File: config.mk
export PLATFORM = asap7
export DESIGN_NAME = seg_display_capture
export DESIGN_NICKNAME = d
export VERILOG_FILES = /design/src/rtl/seg_display_capture.sv
export SDC_FILE = /design/constraint.sdc
export NUM_CORES = 1
export LEC_CHECK = 0
export ABC_AREA = 1
export BUFFER_PORTS_ARGS = -buffer_cell BUFx2_ASAP7_75t_R
export CORE_UTILIZATION = 58
export CORNER = BC
export DETAILED_ROUTE_END_ITERATION = 8
export HOLD_SLACK_MARGIN = 10.0
export PLACE_DENSITY = 0.86
export RECOVER_POWER = 25
export SLEW_MARGIN = 20
export SYNTH_ARGS = -nofsm -noshare
export SYNTH_HDL_FRONTEND = slang
export SYNTH_SLANG_ARGS = --single-unit
File: constraint.sdc
# times in ps, capacitances in fF
create_clock -name i_Clock -period 808 [get_ports i_Clock]
set_clock_uncertainty 10 [all_clocks]
set_input_delay 121.2 -clock i_Clock [delete_from_list [all_inputs] [get_ports i_Clock]]
set_output_delay 121.2 -clock i_Clock [all_outputs]
set_load 0.5 [all_outputs]
File: src/rtl/seg_display_capture.sv
// Receive side of the multiplexed 7-segment bus: waits for each strobed digit to settle, decodes
// it back to BCD, assembles HH:MM frames and publishes stable ones on a valid/ready port.
module seg_display_capture #(
   parameter int SETTLE_CYCLES  = 4,    // must be >= 2
   parameter int STABLE_FRAMES  = 2,
   parameter int TIMEOUT_CYCLES = 4096
) (
   input  logic        i_Clock,
   input  logic        i_Reset,
   input  logic [7:0]  i_Segments,
   input  logic [3:0]  i_Digits,
   output logic [15:0] o_Time,
   output logic        o_Valid,
   input  logic        i_Ready,
   output logic        o_Dot_Err,
   output logic        o_Seg_Err,
   output logic        o_Strobe_Err,
   output logic        o_Overrun,
   output logic        o_Stale,
   output logic [1:0]  o_Fsm_State
);

   localparam int CW = $clog2(SETTLE_CYCLES + 1);
   localparam int MW = $clog2(STABLE_FRAMES + 1);
   localparam int TW = $clog2(TIMEOUT_CYCLES + 1);
   localparam logic [CW-1:0] SETTLE_LAST = CW'(SETTLE_CYCLES - 1);
   localparam logic [MW-1:0] MATCH_MAX   = MW'(STABLE_FRAMES);
   localparam logic [TW-1:0] STALE_MAX   = TW'(TIMEOUT_CYCLES);

   typedef enum logic [1:0] {
      ST_WAIT   = 2'd0,
      ST_SETTLE = 2'd1,
      ST_HOLD   = 2'd2
   } state_t;

   state_t          state_q, state_d;
   logic [CW-1:0]   cnt_q, cnt_d;
   logic [7:0]      seg_q;
   logic [3:0]      dig_q, dig_prev;
   logic [15:0]     slots_q, slots_new, hist_q, last_pub_q;
   logic [3:0]      mask_q, mask_new;
   logic            hist_valid_q, pub_valid_q;
   logic [MW-1:0]   match_q, match_new;
   logic [TW-1:0]   stale_cnt_q;
   logic            onehot, multi, changed, capture;
   logic [1:0]      slot_idx;
   logic [4:0]      dec;
   logic            dig_legal, dig_blank, dot_req;
   logic            frame_done, frame_same, publish;

   // Returns {legal digit, BCD code}; anything but an exact 0-9 pattern decodes to 4'hF.
   function automatic logic [4:0] decode_seg(input logic [6:0] pat);
      logic [4:0] r;
      case (pat)
         7'h3F:   r = {1'b1, 4'd0};
         7'h06:   r = {1'b1, 4'd1};
         7'h5B:   r = {1'b1, 4'd2};
         7'h4F:   r = {1'b1, 4'd3};
         7'h66:   r = {1'b1, 4'd4};
         7'h6D:   r = {1'b1, 4'd5};
         7'h7D:   r = {1'b1, 4'd6};
         7'h07:   r = {1'b1, 4'd7};
         7'h7F:   r = {1'b1, 4'd8};
         7'h6F:   r = {1'b1, 4'd9};
         default: r = {1'b0, 4'hF};
      endcase
      return r;
   endfunction

   assign onehot      = (dig_q != 4'd0) && ((dig_q & (dig_q - 4'd1)) == 4'd0);
   assign multi       = (dig_q != 4'd0) && !onehot;
   assign changed     = (dig_q != dig_prev);
   assign o_Stale     = (stale_cnt_q >= STALE_MAX);
   assign o_Fsm_State = state_q;

   always_comb begin
      slot_idx = 2'd0;
      case (dig_q)
         4'b1000: slot_idx = 2'd3;
         4'b0100: slot_idx = 2'd2;
         4'b0010: slot_idx = 2'd1;
         default: slot_idx = 2'd0;
      endcase
   end

   // A one-hot strobe first seen in WAIT/HOLD/SETTLE counts as cycle 1 of its settle window.
   always_comb begin
      state_d = state_q;
      cnt_d   = cnt_q;
      capture = 1'b0;
      case (state_q)
         ST_WAIT: begin
            if (onehot) begin
               state_d = ST_SETTLE;
               cnt_d   = CW'(1);
            end
         end
         ST_SETTLE: begin
            if (changed) begin
               if (onehot) cnt_d = CW'(1);
               else        state_d = ST_WAIT;
            end else if (cnt_q >= SETTLE_LAST) begin
               capture = 1'b1;
               state_d = ST_HOLD;
            end else begin
               cnt_d = cnt_q + CW'(1);
            end
         end
         ST_HOLD: begin
            if (changed) begin
               if (onehot) begin
                  state_d = ST_SETTLE;
                  cnt_d   = CW'(1);
               end else begin
                  state_d = ST_WAIT;
               end
            end
         end
         default: state_d = ST_WAIT;
      endcase
   end

   always_comb begin
      dec       = decode_seg(seg_q[6:0]);
      dig_legal = dec[4];
      dig_blank = (seg_q[6:0] == 7'h00);
      dot_req   = (slot_idx == 2'd2);
      slots_new = slots_q;
      mask_new  = mask_q;
      if (capture) begin
         slots_new[{slot_idx, 2'b00} +: 4] = dec[3:0];
         mask_new[slot_idx]                = 1'b1;
      end
      frame_done = capture && (mask_new == 4'hF);
      frame_same = hist_valid_q && (slots_new == hist_q);
      if (!frame_same)              match_new = MW'(1);
      else if (match_q == MATCH_MAX) match_new = match_q;
      else                          match_new = match_q + MW'(1);
      publish = frame_done && (match_new == MATCH_MAX) &&
                (!pub_valid_q || (slots_new != last_pub_q));
   end

   // Handshake: a frame transfers on every cycle with o_Valid && i_Ready (i_Ready is used
   // unregistered); while o_Valid && !i_Ready, o_Time is frozen and newer frames are dropped.
   always_ff @(posedge i_Clock) begin
      if (i_Reset) begin
         seg_q        <= 8'd0;
         dig_q        <= 4'd0;
         dig_prev     <= 4'd0;
         state_q      <= ST_WAIT;
         cnt_q        <= '0;
         slots_q      <= 16'd0;
         mask_q       <= 4'd0;
         hist_q       <= 16'd0;
         hist_valid_q <= 1'b0;
         match_q      <= '0;
         last_pub_q   <= 16'd0;
         pub_valid_q  <= 1'b0;
         stale_cnt_q  <= '0;
         o_Time       <= 16'd0;
         o_Valid      <= 1'b0;
         o_Dot_Err    <= 1'b0;
         o_Seg_Err    <= 1'b0;
         o_Strobe_Err <= 1'b0;
         o_Overrun    <= 1'b0;
      end else begin
         seg_q        <= i_Segments;
         dig_q        <= i_Digits;
         dig_prev     <= dig_q;
         state_q      <= state_d;
         cnt_q        <= cnt_d;
         slots_q      <= slots_new;
         mask_q       <= frame_done ? 4'd0 : mask_new;
         o_Strobe_Err <= multi;
         o_Seg_Err    <= capture && !dig_legal && !dig_blank;
         o_Dot_Err    <= capture && dig_legal && (seg_q[7] != dot_req);
         o_Overrun    <= publish && o_Valid && !i_Ready;
         if (frame_done) begin
            hist_q       <= slots_new;
            hist_valid_q <= 1'b1;
            match_q      <= match_new;
         end
         if (publish && (!o_Valid || i_Ready)) begin
            o_Time      <= slots_new;
            o_Valid     <= 1'b1;
            last_pub_q  <= slots_new;
            pub_valid_q <= 1'b1;
         end else if (o_Valid && i_Ready) begin
            o_Valid <= 1'b0;
         end
         if (changed)                     stale_cnt_q <= '0;
         else if (stale_cnt_q != STALE_MAX) stale_cnt_q <= stale_cnt_q + TW'(1);
      end
   end

endmodule
Word-level counts from Yosys, hierarchy flattened
Cells that the tools add are included.
{"block": "word_totals", "word_cells": 119, "latchBits": 0, "out_inout_bits": 24, "n_memories": 0, "rom_bits": 0, "ff_bits": 95, "input_bits": 15, "mem_bits_rw": 0}
{"block": "op_classes", "magnitude_cmp": 4, "reduce_logical": 33, "div_mod_pow": 0, "shifts": 2, "mux": 26, "addsub": 5, "bitwise_logic": 2, "eq_ne": 29, "n_mul": 0}
{"cell": "5-bit case mux with 10 select lines", "n": 1}
{"cell": "7-bit == test, second input constant", "n": 7}
{"cell": "16-bit bitwise mux", "n": 1}
{"cell": "16-bit == test", "n": 1}
{"cell": "16-bit 2-to-1 mux", "n": 1}
{"cell": "16-bit != test", "n": 1}
{"cell": "4-bit by 6-bit variable shift with 16-bit output, first input constant", "n": 1}
{"cell": "4-bit by 6-bit indexed part select with 16-bit output", "n": 1}
{"cell": "1-bit logical AND", "n": 15}
{"cell": "7-bit by 3-bit == test with 1-bit output, second input constant", "n": 2}
{"cell": "2-bit 2-to-1 mux", "n": 7}
{"cell": "13-bit by 1-bit adder with 13-bit output, second input constant", "n": 1}
{"cell": "13-bit >= comparator, second input constant", "n": 1}
{"cell": "13-bit != test, second input constant", "n": 1}
{"cell": "3-bit 2-to-1 mux", "n": 4}
{"cell": "2-bit case mux with 3 select lines", "n": 2}
{"cell": "3-bit != test, second input constant", "n": 3}
{"cell": "3-bit case mux with 3 select lines", "n": 1}
{"cell": "2-bit == test, second input constant", "n": 4}
{"cell": "4-bit == test, second input constant", "n": 2}
{"cell": "7-bit by 6-bit == test with 1-bit output, second input constant", "n": 1}
{"cell": "7-bit zero test", "n": 1}
{"cell": "1-bit 2-to-1 mux", "n": 7}
{"cell": "1-bit zero test", "n": 6}
{"cell": "26 further kinds", "n": 29}

Logic depth before layout (Yosys ltp)
Gate-level depths: netlist (run 1).
{"block": "depth", "depth_word": 14, "mapped_depth": 20, "depth_no_buf": 18}

Worst setup path after synthesis (run 1)
OpenSTA, ideal clock, no wires.
{"block": "synth_timing", "path_type": "flip-flop to flip-flop", "startpoint": "reg seg_q[1]", "endpoint": "reg last_pub_q[10]", "path_slack_ps": 458.5, "setup_ps": 11.6, "path_buffers": 1, "arrival_ps": 327.9, "path_stages_with_launch": 20, "cell_sequence": "DFFHQNx1 > INVx1 > NOR2x1 > NAND2x2 > INVx1 > OAI21x1 > NAND2x2 > OAI21x1 > OAI21x1 > INVx3 > NAND2x1 > NAND2x1 > NOR2x1 > NAND2x1 > NOR3x1 > NAND3x2 > NOR2x2 > BUFx12f > NAND3x1 > AOI21x1"}
{"block": "synth_via", "elab_chain_cells": 12, "word_cells_on_any_way": 23}
{"element": "from (decl)", "line": "38", "source": "logic [7:0] seg_q;"}
{"element": "from (signal assigned)", "line": "167", "source": "seg_q <= i_Segments;"}
{"element": "7-bit == test (tied with other cells)", "line": "54", "source": "case (pat)"}
{"element": "5-bit case mux with 10 select lines *", "line": "54"}
{"element": "4-bit by 6-bit indexed part select with 16-bit output *", "line": "131", "source": "slots_new[{slot_idx, 2'b00} +: 4] = dec[3:0];"}
{"element": "16-bit bitwise mux *", "line": "131"}
{"element": "16-bit 2-to-1 mux *", "line": "130", "source": "if (capture) begin"}
{"element": "16-bit == test", "line": "135", "source": "frame_same = hist_valid_q && (slots_new == hist_q);"}
{"element": "1-bit logical AND", "line": "135"}
{"element": "2-bit 2-to-1 mux", "line": "136", "source": "if (!frame_same) match_new = MW'(1);"}
{"element": "2-bit == test", "line": "139", "source": "publish = frame_done && (match_new == MATCH_MAX) &&"}
{"element": "1-bit logical AND (2 in series)", "line": "139"}
{"element": "1-bit logical AND", "line": "183", "source": "if (publish && (!o_Valid || i_Ready)) begin"}
{"element": "to (signal assigned)", "line": "186", "source": "last_pub_q <= slots_new;"}
{"element": "to (decl)", "line": "40", "source": "logic [15:0] slots_q, slots_new, hist_q, last_pub_q;"}
Every way passes the cells marked *; elsewhere a longest branch is shown, timed or not.
A chain may end at the register's enable or synchronous reset.

Final worst setup path (run 1)
{"block": "layout_timing", "startpoint": "reg dig_q[3]", "endpoint": "reg last_pub_q[4]"}
{"block": "layout_via", "elab_chain_cells": 13, "word_cells_on_any_way": 30}
{"element": "from (decl)", "line": "39", "source": "logic [3:0] dig_q, dig_prev;"}
{"element": "from (signal assigned)", "line": "168", "source": "dig_q <= i_Digits;"}
{"element": "4-bit by 2-bit == test with 1-bit output (tied with other cells)", "line": "78", "source": "case (dig_q)"}
{"element": "2-bit case mux with 3 select lines", "line": "78"}
{"element": "4-bit negator with 6-bit output (tied with other cells)", "line": "131"}
{"element": "4-bit by 6-bit indexed part select with 16-bit output (tied with other cells)", "line": "131"}
{"element": "16-bit bitwise mux or 1-bit 2-to-1 mux (tied branches)", "line": "131, 132"}
{"element": "16-bit 2-to-1 mux or 1-bit demux with 2-bit select (tied branches)", "line": "130, 132"}
{"element": "16-bit == test or 4-bit OR (tied branches)"}
{"element": "1-bit logical AND or 4-bit 2-to-1 mux (tied branches)", "line": "135, 130"}
{"element": "2-bit 2-to-1 mux or 4-bit == test (tied branches)", "line": "136, 134"}
{"element": "2-bit == test or 1-bit logical AND (tied branches)", "line": "139, 134"}
{"element": "1-bit logical AND (2 in series)", "line": "139"}
{"element": "1-bit logical AND", "line": "183"}
Several ways; a longest one is shown, not always the timed one.

==> flow_metrics.env, run 1 <==
export IMPL_status="finished clean"
export IMPL_finalHoldViolCount=0
export IMPL_synth_seq_cells=95
export IMPL_layout_drive_gt1_share_pct=22.8
export IMPL_routed_via_count=5327
export IMPL_htreeDepth=3
export IMPL_die_area_um2=198
export IMPL_crit_family="simple AND/OR/NAND/NOR gates"
export IMPL_rsz0062_at_grt="no"
export IMPL_worstPathCellList="XOR2x2 > NOR2x1 > NAND2x2 > NOR3x1 > NAND2x1 > OAI21x1 > INVx3 > NAND2x1 > NAND2x1 > NOR2x1 > NAND2x1 > NOR3x1 > NAND3x2 > NOR2x2 > NAND3x1 > AOI21x1"
export IMPL_crit_end="last_pub_q[4]$_SDFFE_PP0P_"
export IMPL_fmax_ghz=2.27
export IMPL_slew_headroom_pct=41.6
export IMPL_cp_max_fo=18
export IMPL_ctsRootBufferMaster="BUFx4"
export IMPL_fin_nets=712
export IMPL_syn_to_final_growth_pct=5.26
export IMPL_rows=44
export IMPL_die_w_um=14.1
export IMPL_netlist_cell_type_count=37
export IMPL_async_flop_share_pct=0
export IMPL_die_h_um=14.1
export IMPL_ys_seq_area_share_pct=32.8
export IMPL_r2r_end="last_pub_q[4]$_SDFFE_PP0P_"
export IMPL_hold_worst_slack_ps=27.0
export IMPL_crit_start="dig_q[3]$_SDFF_PP0_"
export IMPL_min_period_ps=440
export IMPL_cts_resized=0
export IMPL_cts_setup_buffers=0
export IMPL_initial_core_util_pct=59.1
export IMPL_synthFlopType="DFFHQNx1"
export IMPL_diodes=0
export IMPL_n_fill_cell=707
export IMPL_path_class="reg2reg"
export IMPL_grt_pass1_wl_mm=2.34
export IMPL_r2r_cells=16
export IMPL_cts_tree="built"
export IMPL_finalNonFillerCells=790
export IMPL_fin_area_um2=89.0
export IMPL_drv_slew=0
export IMPL_r2r_slack_ps=368
export IMPL_min_from="pub_valid_q$_SDFFE_PP0P_"
export IMPL_hpwlAfterDp_mm=1.10
export IMPL_track_usage_pct=9.23
export IMPL_placed_cell_area_um2=87.3
export IMPL_yosysWarnings=1
export IMPL_drcViolationCount=0
export IMPL_slowest_stage="DFFHQNx1"
export IMPL_viasPerCell=6.74
export IMPL_r2r_start="dig_q[3]$_SDFF_PP0_"
export IMPL_finalSetupTns_ps=0
export IMPL_drtAntennaViolNets=0
export IMPL_fin_crit_sh_pct=54.4
export IMPL_clock_sinks=95
export IMPL_crit_arrival_ps=474
export IMPL_worst_setup_path_end_kind="flip-flop"
export IMPL_postCtsHoldBufs=0
export IMPL_io_pins=39
export IMPL_cpMostUsedCell="NAND2x1"
export IMPL_tightest_slew_ps=187
export IMPL_first_pass_iters=4
export IMPL_clk_latency_ps=51
export IMPL_first_iter_violations=58
export IMPL_synth_net_count=687
export IMPL_place_congestion=0.575
export IMPL_hold_class="reg2reg"
export IMPL_port_buffers=38
export IMPL_drt_total_wl_mm=1.42
export IMPL_cts_buffer_depth=2
export IMPL_grt_pass1_vias=5160
export IMPL_grt_max_degree=38
export IMPL_cp_required_ps=842
export IMPL_worst_setup_path_start_kind="flip-flop"
export IMPL_clkTransAtPathRegs_ps=22
export IMPL_cap_violations=0
export IMPL_numCtsBuffers=9
export IMPL_syn_avg_cell_area_um2=0.126
export IMPL_syn_area_um2=84.6
export IMPL_final_setup_viol_count=0
export IMPL_core_area_um2=143
export IMPL_peakVddDrop_mv=1.73
export IMPL_leakagePower_nw=57.9
export IMPL_netlist_instances=672
export IMPL_grt_overflow_total=0
export IMPL_cpPeakStageDelay_ps=61
export IMPL_route_detailed_wl_per_inst_um=1.79
export IMPL_power_per_cell_area_mw_per_mm2=3640
export IMPL_place_inst=774
export IMPL_worst_path_stages=16
export IMPL_worst_path_buf_inv=1
[sequential cells by signal, summed over array words and instances (netlist names), 2 cells and up]
signal	flops
hist_q	16
last_pub_q	16
slots_q	16
stale_cnt_q	13
seg_q	8
dig_prev	4
dig_q	4
mask_q	4
cnt_q	3
match_q	2
o_Fsm_State	2
[kinds of logic after synthesis]
kind of cell               Yosys count  synth area share (%)
AOI/OAI and AO/OA                  150                  20.6
xor gates and xnor gates            24                  4.60
adders and majority gates            1                 0.155
buffers and inverters              147                  9.69
DFF                                 95                  32.8
and+or+nand+nor                    255                  32.2
[metrics by stage]
step                      setup slack, ps  utilization (%)  power (mW)
after CTS                             408             62.4       0.325
after detailed placement              400             61.0       0.213
after global routing                  350             62.2       0.332
final                                 368             62.2       0.324
after floorplan                       458                -       0.212
after global placement                401             61.0       0.213
[report_power, final]
part           switching [mW]  total, mW  internal [mW]
combinational          0.0141     0.0240        0.00988
sequential            0.00358      0.181          0.178
clock                  0.0654      0.118         0.0531
total                  0.0831      0.324          0.241
[layout make-up]
cell class | instances | area [um2] | area share [%]
clock buffer | 12 | 1.59 | 1.79
clock inverter | 4 | 0.408 | 0.459
inverter | 123 | 5.55 | 6.24
multi-input combinational | 430 | 48.4 | 54.4
sequential | 95 | 27.7 | 31.1
tap | 88 | 2.57 | 2.88
timing repair buffer | 38 | 2.77 | 3.11
[metal layers]
metal	vias to the layer above	global-route usage, %	routed length, um	share of wire (%)
M1	2179	-	-	-
M2	2935	20.6	556	39
M3	186	19.4	728	51
M4	24	3.01	103	7.3
M5	3	1.56	26	1.8
M6	0	0	2	0.14
M7	-	0	0	0
[cell usage in the layout (no fill, tap or decap), types with 2 or more instances in the layout]
cell type | netlist | routed
INVx1 | 112 | 112
AOI22x1 | 8 | 8
OR5x1 | 2 | 2
XNOR2x2 | 5 | 5
OR3x1 | 2 | 2
AO21x1 | 13 | 13
OAI21x1 | 50 | 50
BUFx2 | 13 | 38
AND4x1 | 3 | 3
BUFx4 | 0 | 9
NAND3x1 | 24 | 24
OA21x2 | 20 | 20
DFFHQNx1 | 95 | 95
NAND3x2 | 2 | 2
OR4x1 | 4 | 4
AND2x2 | 28 | 28
XOR2x2 | 16 | 16
INVx6 | 0 | 2
AO32x1 | 3 | 3
AOI211x1 | 3 | 3
NOR3x1 | 12 | 13
XOR2x1 | 3 | 3
NOR2x2 | 9 | 9
NAND2x2 | 12 | 10
NAND2x1 | 65 | 67
AO22x1 | 13 | 13
OA211x2 | 2 | 2
INVx3 | 1 | 2
AOI21x1 | 37 | 37
AND3x1 | 19 | 19
INVx2 | 10 | 10
BUFx4f | 1 | 2
NOR2x1 | 70 | 70
[worst min-delay path by stage]
stage,endpoint,cells past startpoint
2_1_floorplan,pub_valid_q$_SDFFE_PP0P_,1
3_3_place_gp,pub_valid_q$_SDFFE_PP0P_,1
3_5_place_dp,pub_valid_q$_SDFFE_PP0P_,1
4_1_cts,pub_valid_q$_SDFFE_PP0P_,1
5_1_grt,pub_valid_q$_SDFFE_PP0P_,1
6_report,pub_valid_q$_SDFFE_PP0P_,1
[Yosys cell counts, types with 3 or more instances]
master    count  share of area (%)
INVx1       112                5.8
DFFHQNx1     95                 33
NOR2x1       70                7.2
NAND2x1      65                6.7
OAI21x1      50                6.9
AOI21x1      37                5.1
AND2x2       28                2.9
NAND3x1      24                4.6
OA21x2       20                2.4
AND3x1       19                2.0
XOR2x2       16                3.0
AO21x1       13                1.3
AO22x1       13                2.0
BUFx2        13                1.1
NAND2x2      12                2.1
NOR3x1       12                2.3
INVx2        10               0.69
BUFx6f        9                1.6
NOR2x2        9                1.6
AOI22x1       8                1.4
XNOR2x2       5               0.95
OR4x1         4               0.48
AND4x1        3               0.36
AO32x1        3               0.41
AOI211x1      3               0.62
XOR2x1        3               0.62
Power figures use the tool's default switching activity.
==> run 2: changes to the inputs <==
- ABC_AREA: 1 -> 0
- CORE_UTILIZATION: 58 -> 55
- clock period: 808 -> 360 ps (I/O delays scaled with it)
==> run 2 against run 1 <==
Net effect:
- the flow now finishes with violations (negative setup slack)
- clock-buffer cell count stayed put
- global-route usage is 1.8 points higher
- synthesized area is 7.6% lower
- fmax is 17% higher
- non-clock buffer count is 128 higher
- wire length is 21% higher
- first-iteration DRC count is 120% higher
- largest power group unchanged
==> flow_metrics.env, run 2 <==
export IMPL_regArea_um2=27.7
export IMPL_io_pins=39
export IMPL_viasPerCell=7.35
export IMPL_die_w_um=13.9
export IMPL_cp_max_fo=7
export IMPL_grt_overflow_total=0
export IMPL_initial_core_util_pct=56.7
export IMPL_m3_usage_pct=23.2
export IMPL_route_detailed_wl_per_inst_um=2.12
export IMPL_drcViolationCount=0
export IMPL_slowest_stage="DFFHQNx2"
export IMPL_synth_net_count=589
export IMPL_leakagePower_nw=69.7
export IMPL_cpMostUsedCell="BUFx6f"
export IMPL_rsz0062_at_grt="yes"
export IMPL_first_iter_violations=125
export IMPL_synth_seq_cells=95
export IMPL_hpwlAfterDp_mm=1.29
export IMPL_crit_arrival_ps=409
export IMPL_ys_seq_area_share_pct=35.4
export IMPL_async_flop_share_pct=0
export IMPL_cap_violations=0
export IMPL_clk_latency_ps=52
export IMPL_cpPeakStageDelay_ps=52
export IMPL_layout_common_cells="BUFx3, DFFHQNx1, INVx1, BUFx2"
export IMPL_layout_drive_gt1_share_pct=47.3
export IMPL_grt_pass1_vias=5684
export IMPL_pre_cts_slack_ps=-27.1
export IMPL_reg_top3="hist_q (16), last_pub_q (16), slots_q (16)"
export IMPL_grt_pass1_wl_mm=2.73
export IMPL_fin_crit_sh_pct=104
export IMPL_fmax_ghz=2.66
export IMPL_status="finished with violations"
export IMPL_synth_top_area_share_pct=35.4
export IMPL_cp_required_ps=394
export IMPL_ctsRootBufferMaster="BUFx4"
export IMPL_cts_tree="built"
export IMPL_worst_setup_path_end_kind="flip-flop"
export IMPL_drt_total_wl_mm=1.72
export IMPL_fin_nets=735
export IMPL_layout_setup_ws_ps=-15.4
export IMPL_tightest_slew_ps=190
export IMPL_drtAntennaViolNets=0
export IMPL_min_period_ps=375
export IMPL_fin_util_pct=68.4
export IMPL_crit_start="dig_q[3]$_SDFF_PP0_"
export IMPL_peakVddDrop_mv=2.87
export IMPL_track_usage_pct=11.1
export IMPL_finalHoldViolCount=0
export IMPL_syn_area_um2=78.2
export IMPL_grt_max_degree=48
export IMPL_die_h_um=13.9
export IMPL_drv_slew=0
export IMPL_yosys_top_cells_count="DFFHQNx1, INVx1, AND2x2, NOR2x1, NAND2x1"
export IMPL_yosysMostFrequentCell="DFFHQNx1"
export IMPL_power_per_cell_area_mw_per_mm2=7790
export IMPL_clkTransAtPathRegs_ps=23
export IMPL_globalRoutem2Util_pct=23.0
export IMPL_layout_commonest_cell="BUFx3"
export IMPL_min_from="i_Segments[7]"
export IMPL_clock_sinks=95
export IMPL_core_area_um2=138
export IMPL_first_pass_iters=4
export IMPL_synthFlopType="DFFHQNx1"
export IMPL_routed_via_count=5964
export IMPL_hold_class="in2reg"
export IMPL_violations="negative setup slack"
export IMPL_port_buffers=38
export IMPL_final_setup_viol_count=18
export IMPL_syn_avg_cell_area_um2=0.136
export IMPL_die_area_um2=194
export IMPL_r2r_start="dig_q[3]$_SDFF_PP0_"
export IMPL_busiest_layer="M3"
export IMPL_diodes=0
export IMPL_netlist_instances=574
export IMPL_worst_setup_path_start_kind="flip-flop"
export IMPL_slew_headroom_pct=40.7
export IMPL_yosysWarnings=1
export IMPL_place_congestion=0.635
export IMPL_numCtsBuffers=9
export IMPL_synthTopCellsByArea="DFFHQNx1, XNOR2x2, OA31x2"
export IMPL_m4_usage_pct=3.78
export IMPL_n_fill_cell=606
export IMPL_cts_buffer_depth=2
export IMPL_synth_top_cell_by_area="DFFHQNx1"
export IMPL_multi_input_area_um2=45.1
export IMPL_path_class="reg2reg"
export IMPL_netlist_cell_type_count=44
export IMPL_rows=43
export IMPL_syn_to_final_growth_pct=20.6
export IMPL_worstPathCellList="XOR2x1 > OR4x2 > BUFx6f > AO221x1 > AO221x1 > OR3x1 > OR4x1 > OR4x1 > OR5x1 > BUFx6f > NOR3x2 > BUFx6f > AO21x1"
export IMPL_htreeDepth=3
-- run 2: critical path, delay by kind of cell, from the launching register on --
kind            cells  cell delay, ps
flops               1              52
compound gates      3              57
buf+inv             3              58
simple gates        6             166
xor+xnor            1              21
-- run 2: path summary, 6_finish.rpt --
check | to | slack, ps | depth (start not counted)
min reg2reg | hist_valid_q$_SDFFE_PP0P_ | 27 | 1
max reg2reg | last_pub_q[4]$_SDFFE_PP0P_ | -15 | 13
min | seg_q[7]$_SDFF_PP0_ | 13 | 3
max | last_pub_q[4]$_SDFFE_PP0P_ | -15 | 13
-- run 2: metrics by stage --
step / power [mW] / TNS (ps) / hold WS, ps / std cells / instance area, um2
after global routing: 0.751 / -320 / 10.1 / 811 / 94.3
after global placement: 0.493 / -271 / 26.6 / 765 / 89.6
after detailed placement: 0.495 / -362 / 26.4 / 765 / 89.6
after CTS: 0.735 / -146 / 12.9 / 805 / 93.8
final: 0.735 / -201 / 13.4 / 811 / 94.3
after floorplan: 0.474 / -193 / 25.3 / 574 / 78.3
-- run 2: report_power, final --
part | leakage (nW) | internal (mW) | switching [mW]
registers | 15.7 | 0.400 | 0.00513
clock network | 1.40 | 0.0988 | 0.148
logic | 52.6 | 0.0427 | 0.0408
-- run 2: final cells by class --
class	instances	share of cell area, %
Multi-Input combinational cell	392	47.9
Sequential cell	95	29.4
Timing Repair Buffer	166	15.4
Tap cell	86	2.66
Inverter	56	2.60
Clock buffer	12	1.42
Clock inverter	4	0.680
-- run 2: what timing repair did --
item | CTS | global route
cloned | 2 | 1
resized for setup | 6 | 0
hold endpoints to repair | 13 | 0
hold buffers | 13 | 0
setup endpoints to repair | 18 | 19
pin swaps | 15 | 5
setup buffers | 10 | 6
-- run 2: cell families after synthesis --
| kind of cell | share of synthesized area (%) |
|---|---|
| buf+inv | 7.33 |
| simple gates | 26.8 |
| compound gates | 21.3 |
| flops | 35.4 |
| xor+xnor | 8.84 |
| fa+ha+maj | 0.336 |
-- run 2: routing by layer --
metal,wire [um],part of all wire (%)
M7,0,0
M6,0,0
M5,65,3.8
M4,195,11
M3,882,51
M2,575,33
==> run 3: changes to the inputs <==
- BUFFER_PORTS_ARGS: -buffer_cell BUFx2_ASAP7_75t_R -> unset
- CORE_ASPECT_RATIO: unset -> 0.7
- CORE_UTILIZATION: 55 -> 57
- DONT_BUFFER_PORTS: unset -> 1
- GPL_TIMING_DRIVEN: unset -> 0
==> run 3 against run 2 <==
Net effect:
- cell count fell by 8.8%
- first-iteration DRC count fell by 16%
- die area fell by 2.6%
- critical path depth rose by 1
- sequential power barely moved
- hold slack got worse by 0.14 ps
- total power rose by 7.6%
- combinational power rose by 1%
- largest power group unchanged
- the flow still finishes with violations (negative setup slack)
- register-to-register slack got worse by 15 ps
- cell area fell by 3.2%
- fmax fell by 3.7%
- setup slack got worse by 15 ps
==> flow_metrics.env, run 3 (synthesized netlist as in run 2, its figures left out) <==
export IMPL_status="finished with violations"
export IMPL_violations="negative setup slack"
export IMPL_slew_headroom_pct=76.6
export IMPL_drtAntennaViolNets=0
export IMPL_path_class="reg2reg"
export IMPL_crit_start="dig_q[2]$_SDFF_PP0_"
export IMPL_crit_arrival_ps=423
export IMPL_multi_input_area_um2=45.2
export IMPL_grt_pass1_wl_mm=2.78
export IMPL_hold_worst_slack_ps=13.3
export IMPL_leakagePower_nw=66.8
export IMPL_finalNonFillerCells=740
export IMPL_r2r_end="pub_valid_q$_SDFFE_PP0P_"
export IMPL_fin_crit_sh_pct=108
export IMPL_drcViolationCount=0
export IMPL_initial_core_util_pct=59.4
export IMPL_die_h_um=11.8
export IMPL_numCtsBuffers=9
export IMPL_worst_setup_path_start_kind="flip-flop"
export IMPL_busiest_layer="M2"
export IMPL_final_setup_viol_count=19
export IMPL_port_buffers=0
export IMPL_r2r_cells=14
export IMPL_layout_drive_gt1_share_pct=44.9
export IMPL_r2r_start="dig_q[2]$_SDFF_PP0_"
export IMPL_drt_total_wl_mm=1.84
export IMPL_grt_pass1_vias=5485
export IMPL_tightest_slew_ps=75.0
export IMPL_layout_common_cells="DFFHQNx1, INVx1, BUFx3, BUFx2"
export IMPL_power_per_cell_area_mw_per_mm2=8660
export IMPL_place_inst=644
export IMPL_fin_nets=680
export IMPL_clkTransAtPathRegs_ps=24
export IMPL_grt_overflow_total=0
export IMPL_first_iter_violations=105
export IMPL_cts_tree="built"
export IMPL_htreeDepth=3
export IMPL_place_congestion=0.658
export IMPL_rows=35
export IMPL_ctsRootBufferMaster="BUFx4"
export IMPL_viasPerCell=8.10
export IMPL_globalRoutem2Util_pct=26.2
export IMPL_core_area_um2=132
export IMPL_worst_setup_path_end_kind="flip-flop"
export IMPL_regArea_um2=27.8
export IMPL_cp_required_ps=393
export IMPL_n_fill_cell=566
export IMPL_r2r_slack_ps=-30
export IMPL_rsz0062_at_grt="yes"
export IMPL_clock_sinks=95
export IMPL_grt_max_degree=18
export IMPL_hold_class="in2reg"
export IMPL_layout_setup_ws_ps=-29.9
export IMPL_cap_violations=0
export IMPL_die_w_um=16.0
export IMPL_routed_via_count=5994
export IMPL_layout_commonest_cell="DFFHQNx1"
export IMPL_cp_max_fo=7
export IMPL_io_pins=39
export IMPL_crit_end="pub_valid_q$_SDFFE_PP0P_"
export IMPL_min_period_ps=390
export IMPL_clk_latency_ps=51
export IMPL_m3_usage_pct=22.6
export IMPL_syn_to_final_growth_pct=16.8
export IMPL_drv_slew=0
export IMPL_finalHoldViolCount=0
export IMPL_fin_util_pct=69.4
export IMPL_die_area_um2=189
export IMPL_cts_buffer_depth=2
export IMPL_first_pass_iters=4
export IMPL_hpwlAfterDp_mm=1.26
export IMPL_track_usage_pct=11.6
export IMPL_diodes=0
export IMPL_reg_top3="hist_q (16), last_pub_q (16), slots_q (16)"
export IMPL_route_detailed_wl_per_inst_um=2.49
export IMPL_fmax_ghz=2.56
export IMPL_peakVddDrop_mv=4.50
export IMPL_m4_usage_pct=5.38
==> run 3: cell types whose count changed in the layout (fill, tap and decap cells not counted), moves of 3 or more <==
cell / change
BUFx6f: +6
AND3x1: -3
BUFx12f: +4
BUFx3: -50
BUFx2: -15
==> run 3: worst min path at each step <==
stage                    startpoint                   end  cells after the start
3_5_place_dp   mask_q[2]$_SDFF_PP0_  mask_q[2]$_SDFF_PP0_                      1
6_report              i_Segments[1]   seg_q[1]$_SDFF_PP0_                      3
3_3_place_gp   mask_q[2]$_SDFF_PP0_  mask_q[2]$_SDFF_PP0_                      1
5_1_grt               i_Segments[6]   seg_q[6]$_SDFF_PP0_                      3
4_1_cts                 i_Digits[0]   dig_q[0]$_SDFF_PP0_                      3
2_1_floorplan  mask_q[2]$_SDFF_PP0_  mask_q[2]$_SDFF_PP0_                      1
==> run 3: routing by layer <==
layer | routed length, um | up-vias | part of all wire, %
M4 | 332 | 72 | 18
M6 | 4 | 0 | 0.22
M2 | 590 | 3130 | 32
M1 | - | 2178 | -
M5 | 49 | 4 | 2.7
M7 | 0 | - | 0
M3 | 866 | 610 | 47
==> run 3: layout make-up <==
class | count | share of cell area (%)
buffer | 33 | 4.17
clock buffer | 11 | 1.96
clock inverter | 5 | 1.01
inverter | 56 | 2.68
multi-input combinational | 390 | 49.5
sequential | 95 | 30.4
tap | 70 | 2.23
timing repair buffer | 80 | 8.03
==> run 3: timing repair <==
item	CTS	global route
hold buffers	26	0
cloned	4	0
setup endpoints to repair	19	19
endpoints found under the hold margin	13	0
setup buffers	36	14
resized for setup	26	14
pin swaps	21	21
==> run 3: power by group <==
part | total [mW] | switching (mW) | internal, mW | leakage (nW)
registers | 0.405 | 0.00512 | 0.400 | 15.8
clock network | 0.302 | 0.157 | 0.145 | 1.99
logic | 0.0844 | 0.0424 | 0.0420 | 49.1
==> run 3: through the flow <==
step                power [mW]  area (um2)  TNS (ps)  setup WS, ps
finish                   0.791        91.3      -458         -29.9
global route             0.802        91.3      -524         -34.1
CTS                      0.782        89.5      -362         -25.1
detailed placement       0.482        80.4      -728         -50.2
global placement         0.480        80.4      -713         -49.2
floorplan                0.474        78.3      -193         -17.9
==> run 3: worst max-delay path, cell delays in order, from the launching register on <==
cell	delay, ps
DFFHQNx1	44
BUFx6f	17
XOR2x2	20
OR4x2	38
BUFx6f	18
OA31x2	17
AO21x2	20
XOR2x2	19
OR5x1	34
OR4x1	31
OR5x1	33
BUFx6f	19
NOR3x2	18
BUFx6f	20
OA21x2	15
